### config.mk
export PLATFORM = ihp-sg13g2
export DESIGN_NAME = divider
export DESIGN_NICKNAME = d
export VERILOG_FILES = /design/src/rtl/alu_pkg.sv /design/src/rtl/divider.sv
export SDC_FILE = /design/constraint.sdc
export NUM_CORES = 1
export LEC_CHECK = 0
export BUFFER_PORTS_ARGS = -buffer_cell sg13g2_buf_2
export CORE_ASPECT_RATIO = 1.2
export CORE_MARGIN = 24
export CORE_UTILIZATION = 35
export CTS_CLUSTER_SIZE = 7
export DETAILED_ROUTE_END_ITERATION = 16
export PLACE_DENSITY = 0.58
export SYNTH_ARGS = -nofsm -noshare
export SYNTH_HDL_FRONTEND = slang
export SYNTH_SLANG_ARGS = --single-unit
### constraint.sdc
create_clock -name s_clk_i -period 3.67 [get_ports s_clk_i]
set_input_delay 0 -clock s_clk_i [delete_from_list [all_inputs] [get_ports s_clk_i]]
set_output_delay 0 -clock s_clk_i [all_outputs]
set_load 0.02 [all_outputs]
### src/rtl/alu_pkg.sv
// Shared execute-stage definitions for the iterative multiply/divide units.
package alu_pkg;

  localparam int XLEN = 32;

  typedef enum logic [1:0] {
    DIV_IDLE,
    DIV_CALC,
    DIV_FINISH
  } div_state_t;

endpackage

### src/rtl/divider.sv
// Iterative restoring divider for DIV/DIVU/REM/REMU: one quotient bit per clock,
// with a compute/cancel/busy handshake shared with the shift-add multiplier.
module divider
  import alu_pkg::*;
#(
  parameter int WIDTH = XLEN
) (
  input  logic             s_clk_i,
  input  logic             s_resetn_i,
  input  logic             s_compute_i,
  input  logic             s_cancel_i,
  input  logic             s_signed_i,
  input  logic [WIDTH-1:0] s_dividend_i,
  input  logic [WIDTH-1:0] s_divisor_i,
  output logic             s_busy_o,
  output logic             s_done_o,
  output logic [WIDTH-1:0] s_quotient_o,
  output logic [WIDTH-1:0] s_remainder_o
);

  localparam int CW = $clog2(WIDTH + 1);

  function automatic logic [WIDTH-1:0] cond_neg(input logic [WIDTH-1:0] v, input logic neg);
    return neg ? (~v + WIDTH'(1)) : v;
  endfunction

  div_state_t       state, state_nxt;
  logic [CW-1:0]    count;
  logic [WIDTH-1:0] rem, quo, dvs;
  logic             qneg, rneg;

  logic [WIDTH:0]   rem_sh;
  logic [WIDTH-1:0] rem_diff;
  logic             rem_ge;
  logic [WIDTH-1:0] a_mag, b_mag;
  logic             div_zero;

  assign a_mag    = cond_neg(s_dividend_i, s_signed_i & s_dividend_i[WIDTH-1]);
  assign b_mag    = cond_neg(s_divisor_i,  s_signed_i & s_divisor_i[WIDTH-1]);
  assign div_zero = (s_divisor_i == '0);

  // The shifted partial remainder needs one extra bit; the difference always fits WIDTH bits.
  assign rem_sh   = {rem, quo[WIDTH-1]};
  assign rem_ge   = (rem_sh >= {1'b0, dvs});
  assign rem_diff = rem_sh[WIDTH-1:0] - dvs;

  always_ff @(posedge s_clk_i or negedge s_resetn_i) begin
    if (!s_resetn_i) state <= DIV_IDLE;
    else             state <= state_nxt;
  end

  always_comb begin
    state_nxt = state;
    case (state)
      DIV_IDLE:   if (s_compute_i) state_nxt = div_zero ? DIV_FINISH : DIV_CALC;
      DIV_CALC: begin
        if (s_cancel_i)             state_nxt = DIV_IDLE;
        else if (count == CW'(1))   state_nxt = DIV_FINISH;
      end
      DIV_FINISH: state_nxt = DIV_IDLE;
      default:    state_nxt = DIV_IDLE;
    endcase
  end

  always_ff @(posedge s_clk_i or negedge s_resetn_i) begin
    if (!s_resetn_i) begin
      count         <= '0;
      rem           <= '0;
      quo           <= '0;
      dvs           <= '0;
      qneg          <= 1'b0;
      rneg          <= 1'b0;
      s_busy_o      <= 1'b0;
      s_done_o      <= 1'b0;
      s_quotient_o  <= '0;
      s_remainder_o <= '0;
    end else begin
      s_done_o <= 1'b0;
      case (state)
        DIV_IDLE: begin
          if (s_compute_i) begin
            dvs      <= b_mag;
            qneg     <= s_signed_i & (s_dividend_i[WIDTH-1] ^ s_divisor_i[WIDTH-1]) & ~div_zero;
            rneg     <= s_signed_i & s_dividend_i[WIDTH-1];
            count    <= CW'(WIDTH);
            s_busy_o <= 1'b1;
            // Divide-by-zero skips the iteration: all-ones quotient, dividend as remainder.
            if (div_zero) begin
              quo <= '1;
              rem <= a_mag;
            end else begin
              quo <= a_mag;
              rem <= '0;
            end
          end
        end
        DIV_CALC: begin
          if (s_cancel_i) begin
            s_busy_o      <= 1'b0;
            s_quotient_o  <= '0;
            s_remainder_o <= '0;
          end else begin
            rem   <= rem_ge ? rem_diff : rem_sh[WIDTH-1:0];
            quo   <= {quo[WIDTH-2:0], rem_ge};
            count <= count - CW'(1);
          end
        end
        DIV_FINISH: begin
          s_busy_o <= 1'b0;
          if (s_cancel_i) begin
            s_quotient_o  <= '0;
            s_remainder_o <= '0;
          end else begin
            s_quotient_o  <= cond_neg(quo, qneg);
            s_remainder_o <= cond_neg(rem, rneg);
            s_done_o      <= 1'b1;
          end
        end
        default: s_busy_o <= 1'b0;
      endcase
    end
  end

endmodule

# ---- After elaboration in Yosys (flattened, before gate mapping)
# Cells that the tools add are included.
dict set report totals {
  regBits 172
  input_bits 69
  out_inout_bits 66
  wordCells 75
}
dict set report classes {
  addsub 6
  order_cmp 1
  eq_ne 7
  mux 31
  bitwise_logic 10
  reduce_logical 9
}
# op count
set op_table {}
lappend op_table {{$mux W32} 14}
lappend op_table {{$pmux W32 S2} 4}
lappend op_table {{$add A32 B1 Y32 const B} 4}
lappend op_table {{$not A32 Y32} 4}
lappend op_table {{$ge A33 B32 Y1} 1}
lappend op_table {{$logic_not A32 Y1} 1}
lappend op_table {{$sub A32 B32 Y32} 1}
lappend op_table {{$mux W6} 2}
lappend op_table {{$pmux W6 S2} 1}
lappend op_table {{$mux W2} 4}
lappend op_table {{$reduce_and A2 Y1} 4}
lappend op_table {{$eq A6 B1 Y1 const B} 1}
lappend op_table {{$ne A2 B2 Y1 const B} 3}
lappend op_table {{$sub A6 B1 Y6 const B} 1}
lappend op_table {{$and A1 B1 Y1} 4}
lappend op_table {{$mux W1} 4}
lappend op_table {{$pmux W2 S2} 1}
lappend op_table {{$reduce_bool A2 Y1} 2}
lappend op_table {{$ne A3 B3 Y1 const B} 1}
lappend op_table {{$reduce_and A3 Y1} 1}
lappend op_table {{$eq A2 B1 Y1 const B} 1}
lappend op_table {{$eq A2 B2 Y1 const B} 1}
lappend op_table {{$logic_not A2 Y1} 1}
lappend op_table {{$pmux W1 S2} 1}
lappend op_table {{2 further kinds} 2}

# ---- Logic depth before layout (Yosys ltp)
dict set report depth {
  ltp_word 6
  mapped_depth 16
}

# ---- Worst setup path after synthesis
# No wires, ideal clock.
dict set report synth_timing {
  path_type {register to register}
  from {register quo[1]}
  to {register s_quotient_o[31]}
  setup_ps 126
  arrival_ps 1963
  required_ps 3544
  slack_ps 1581
  path_stages_with_launch 15
  n_path_buf 3
  period_less_slack_ps 2089
  cell_sequence {dfrbpq_1 buf_16 nor4_2 nand4_1 nor4_2 nand4_1 or4_1 buf_4 or4_1 buf_4 nor3_2 nand2_2 o21ai_1 xor2_1 o21ai_1}
}
dict set report synth_via {
  elab_chain_cells 5
}
# element line_no
set synth_rtl {}
lappend synth_rtl {{start, declared} divider.sv:29} ;# logic [WIDTH-1:0] rem, quo, dvs;
lappend synth_rtl {{start signal, assigned} divider.sv:92} ;# quo <= a_mag;
lappend synth_rtl {{start signal, assigned} divider.sv:104} ;# quo <= {quo[WIDTH-2:0], rem_ge};
lappend synth_rtl {{$not A32 Y32} divider.sv:24} ;# return neg ? (~v + WIDTH'(1)) : v;
lappend synth_rtl {{$add A32 B1 Y32} divider.sv:24}
lappend synth_rtl {{$mux W32} divider.sv:24}
lappend synth_rtl {{$mux W32} divider.sv:110} ;# if (s_cancel_i) begin
lappend synth_rtl {{$pmux W32 S2} divider.sv:79} ;# case (state)
lappend synth_rtl {{end signal, assigned} divider.sv:114} ;# s_quotient_o <= cond_neg(quo, qneg);
lappend synth_rtl {{end, declared} divider.sv:17} ;# output logic [WIDTH-1:0] s_quotient_o,
# No other way between the ends.
# A chain may end at the register's enable or synchronous reset.

# ---- Worst setup path in the final report
dict set report layout_timing {
  from {register quo[31]}
  to {register rem[26]}
}
dict set report layout_via {
  elab_chain_cells 4
}
# element line_no
set layout_rtl {}
lappend layout_rtl {{$sub A32 B32 Y32 or $ge A33 B32 Y1 (tied branches)} {divider.sv:45, divider.sv:44}}
lappend layout_rtl {{$mux W32 (*)} divider.sv:103} ;# rem <= rem_ge ? rem_diff : rem_sh[WIDTH-1:0];
lappend layout_rtl {{$mux W32 (*)} divider.sv:98} ;# if (s_cancel_i) begin
lappend layout_rtl {{$pmux W32 S2 (*)} divider.sv:79}
lappend layout_rtl {{end signal, assigned} divider.sv:90} ;# rem <= a_mag;
lappend layout_rtl {{end signal, assigned} divider.sv:103}
lappend layout_rtl {{end, declared} divider.sv:29}
# Every way passes the cells marked *; elsewhere a longest branch is shown, timed or not. The select of a mux whose other input is x is not followed.

==> impl_metrics.ini <==
[sta]
rsz0062_at_grt = no
setup_tns_ps = 0
drv_fanout = 1
period_minus_slack_ps = 2940
slew_headroom_pct = 73.7
setup_viol = 0
slew_viol_final = 0
max_freq_mhz = 341
period_share_pct = 80.0
hold_viol = 0
tightest_slew_ps = 661
finalClockSkew_ps = 10.3

[worst_setup_path]
cp_data_arrival_time_ps = 3180
timing.rr.start = quo[31]
rr_endpoint = rem[26]
cpPeakStageDelay_ps = 430
worstSetupStartpointType = flop
cp-end-kind = flop
crit_slowest_cell = nor3_1
path_buf_inv = 2
cp_max_fo = 8
r2r_cells = 13
required_ps = 3910
r2r_slack_ps = 730
cp_cell_sequence = nor2b_1 > a221oi_1 > a22oi_1 > o21ai_1 > o21ai_1 > a21oi_1 > a221oi_1 > nor3_1 > buf_1 > buf_1 > or2_1 > nand4_1 > a21oi_1
crit_family = compound AO/OA/AOI/OAI gates
crit_type = flop to flop

[cts]
cts_resized = 0
cts_tree = built
cts_htree_levels = 5
cts.sinks = 172
ctsLongestPathBuffers = 3
clockRootBuffer = buf_8
clk_pin_slew_ps = 30
cts_inserted_buffers = 49
cts_setup_buffers = 0
clock_latency_ps = 380

[grt]
antenna_found_initial = 0
grt_max_degree = 17
track_usage_pct = 7.89
overflow = 0
grt_pass1_wl_um = 80900
grt_pass1_vias = 11400

[route]
wl_metal4_um = 2000
num_vias = 11400
drc = 0
wl_um = 53300
wl_per_cell_um = 30.0
top_layer = Metal5
drtAntennaViolNets = 0
drt-initial-drc-count = 610
wl_metal3_um = 23400
wl_metal2_um = 27900
viasPerCell = 6.44
firstDrtPassIters = 4

[outcome]
status = finished with violations
failed_checks = max-fanout violations

[pwr]
p_leak_nw = 2350
p_per_area_nw_per_um2 = 344
vdd_drop_max_mv = 9.33

[job]
drv_cap = 0

[synth]
synth_compound_area_share_pct = 17.8
synthesis.nets = 1593
synth_cells = 1524
synth-simple-area-share_pct = 24.1
synth_seq_cells = 172
synth_comb_area_leader = simple AND/OR/NAND/NOR gates
yosysWarnings = 1
syn_area_sq_um = 21500
avgSynthCellArea_sq_um = 14.1
muxShareOfSynthArea_pct = 0.338
ys_types = 36
synth-seq-area-share_pct = 39.2
post_synth_xor_area_fraction_pct = 11.5

[die]
die_x_um = 274
initial_utilization_pct = 35.4
core_area_sq_um = 60700
core.rowCount = 71
nWellTaps = 0
die_y_um = 320
die_area_sq_um = 87600
io-pin-count = 135

[finish]
layout.cells.most_common = o21ai_1
antenna_cells = 0
layout_common_cells = o21ai_1, nand2_1, dfrbpq_1
final_cells = 1775
nets = 1834
drive_gt1_share_pct = 11.4
fillers = 3859
fin_util_pct = 41.4
area_growth_pct = 16.8

[placed_design]
placed_cells = 1652
port_buffers = 134
gp_congestion = 0.516
hpwl_um = 43000

[hold_path]
min_to = rem[8]
hold_depth = 5
hp-class = primary input to flop
hp-start = s_dividend_i[8]
[power breakdown]
group | internal [W] | total, W | switching (W)
clock network | 0.00130 | 0.00195 | 0.000647
logic | 0.00124 | 0.00307 | 0.00182
registers | 0.00320 | 0.00361 | 0.000410
total | 0.00575 | 0.00863 | 0.00288
[what timing repair did]
action                                  CTS  global route
endpoints found under the setup margin    0             0
hold buffers                             62             0
endpoints found under the hold margin    51             0
[cells by family after synthesis]
kind of cell | Yosys count
xor gates and xnor gates | 170
DFF | 172
AOI/OAI and AO/OA | 381
buffers and inverters | 209
muxes | 4
and+or+nand+nor | 588
[worst max-delay path by stage]
| stage | slack [ps] | from | cells after the start | to |
|---|---|---|---|---|
| floorplan | 1580 | quo[1] | 14 | s_quotient_o[31] |
| global placement | 960 | s_divisor_i[0] | 11 | rem[5] |
| detailed placement | 850 | rem[2] | 13 | rem[26] |
| CTS | 810 | rem[2] | 13 | rem[26] |
| global route | 540 | quo[31] | 13 | rem[26] |
| finish | 730 | quo[31] | 13 | rem[26] |
[stage by stage]
step | setup slack [ps] | power [W] | hold slack (ps) | instance area (sq um)
after floorplan | 1580 | 0.00585 | 97.0 | 21500
after global placement | 955 | 0.00656 | 233 | 22500
after detailed placement | 850 | 0.00660 | 230 | 22500
after CTS | 810 | 0.00862 | 0.374 | 25100
after global routing | 545 | 0.00910 | 5.13 | 25100
final | 734 | 0.00863 | 12.6 | 25100
[routing by layer]
| layer | vias to the layer above | GRT usage, % |
|---|---|---|
| Metal1 | 5785 | - |
| Metal2 | 5347 | 19.8 |
| Metal3 | 293 | 12.2 |
| Metal4 | 2 | 0.356 |
| Metal5 | - | 0 |
[final cells by class]
type | instances | area (sq um) | area share [%]
Clock buffer | 49 | 1500 | 5.99
Clock inverter | 12 | 65.3 | 0.260
Inverter | 78 | 426 | 1.70
Multi-Input combinational cell | 1143 | 11600 | 46.0
Sequential cell | 172 | 8430 | 33.5
Timing Repair Buffer | 321 | 3140 | 12.5
[worst reg2reg max path: cells and delay by family, from the launching register on]
kind,cells,stage delay [ps]
compound gates,7,1300
buf+inv,2,470
flops,1,230
simple gates,4,790
[cells in the mapped netlist, drive strengths merged]
library cell | instances | area share (%)
a21o | 36 | 2.1
a21oi | 92 | 3.9
a221oi | 42 | 2.8
a22oi | 6 | 0.30
and2 | 10 | 0.42
and3 | 6 | 0.35
and4 | 3 | 0.20
buf | 131 | 5.1
dfrbpq | 172 | 39
inv | 78 | 2.0
mux2 | 4 | 0.34
nand2 | 191 | 6.5
nand2b | 45 | 1.9
nand3 | 41 | 1.7
nand3b | 13 | 0.77
nand4 | 14 | 0.71
nor2 | 110 | 3.7
nor2b | 33 | 1.4
nor3 | 48 | 2.1
nor4 | 31 | 2.0
o21ai | 205 | 8.6
or2 | 18 | 0.79
or3 | 15 | 0.89
or4 | 10 | 0.68
xnor2 | 113 | 7.6
xor2 | 57 | 3.8
[flip-flops by register name, summed over array words and instances, names as in the netlist, 2 cells and up]
signal         cells
rem               32
count              6
quo               32
s_quotient_o      32
dvs               32
s_remainder_o     32
state              2
No activity file was read; power rests on OpenSTA's default activity.
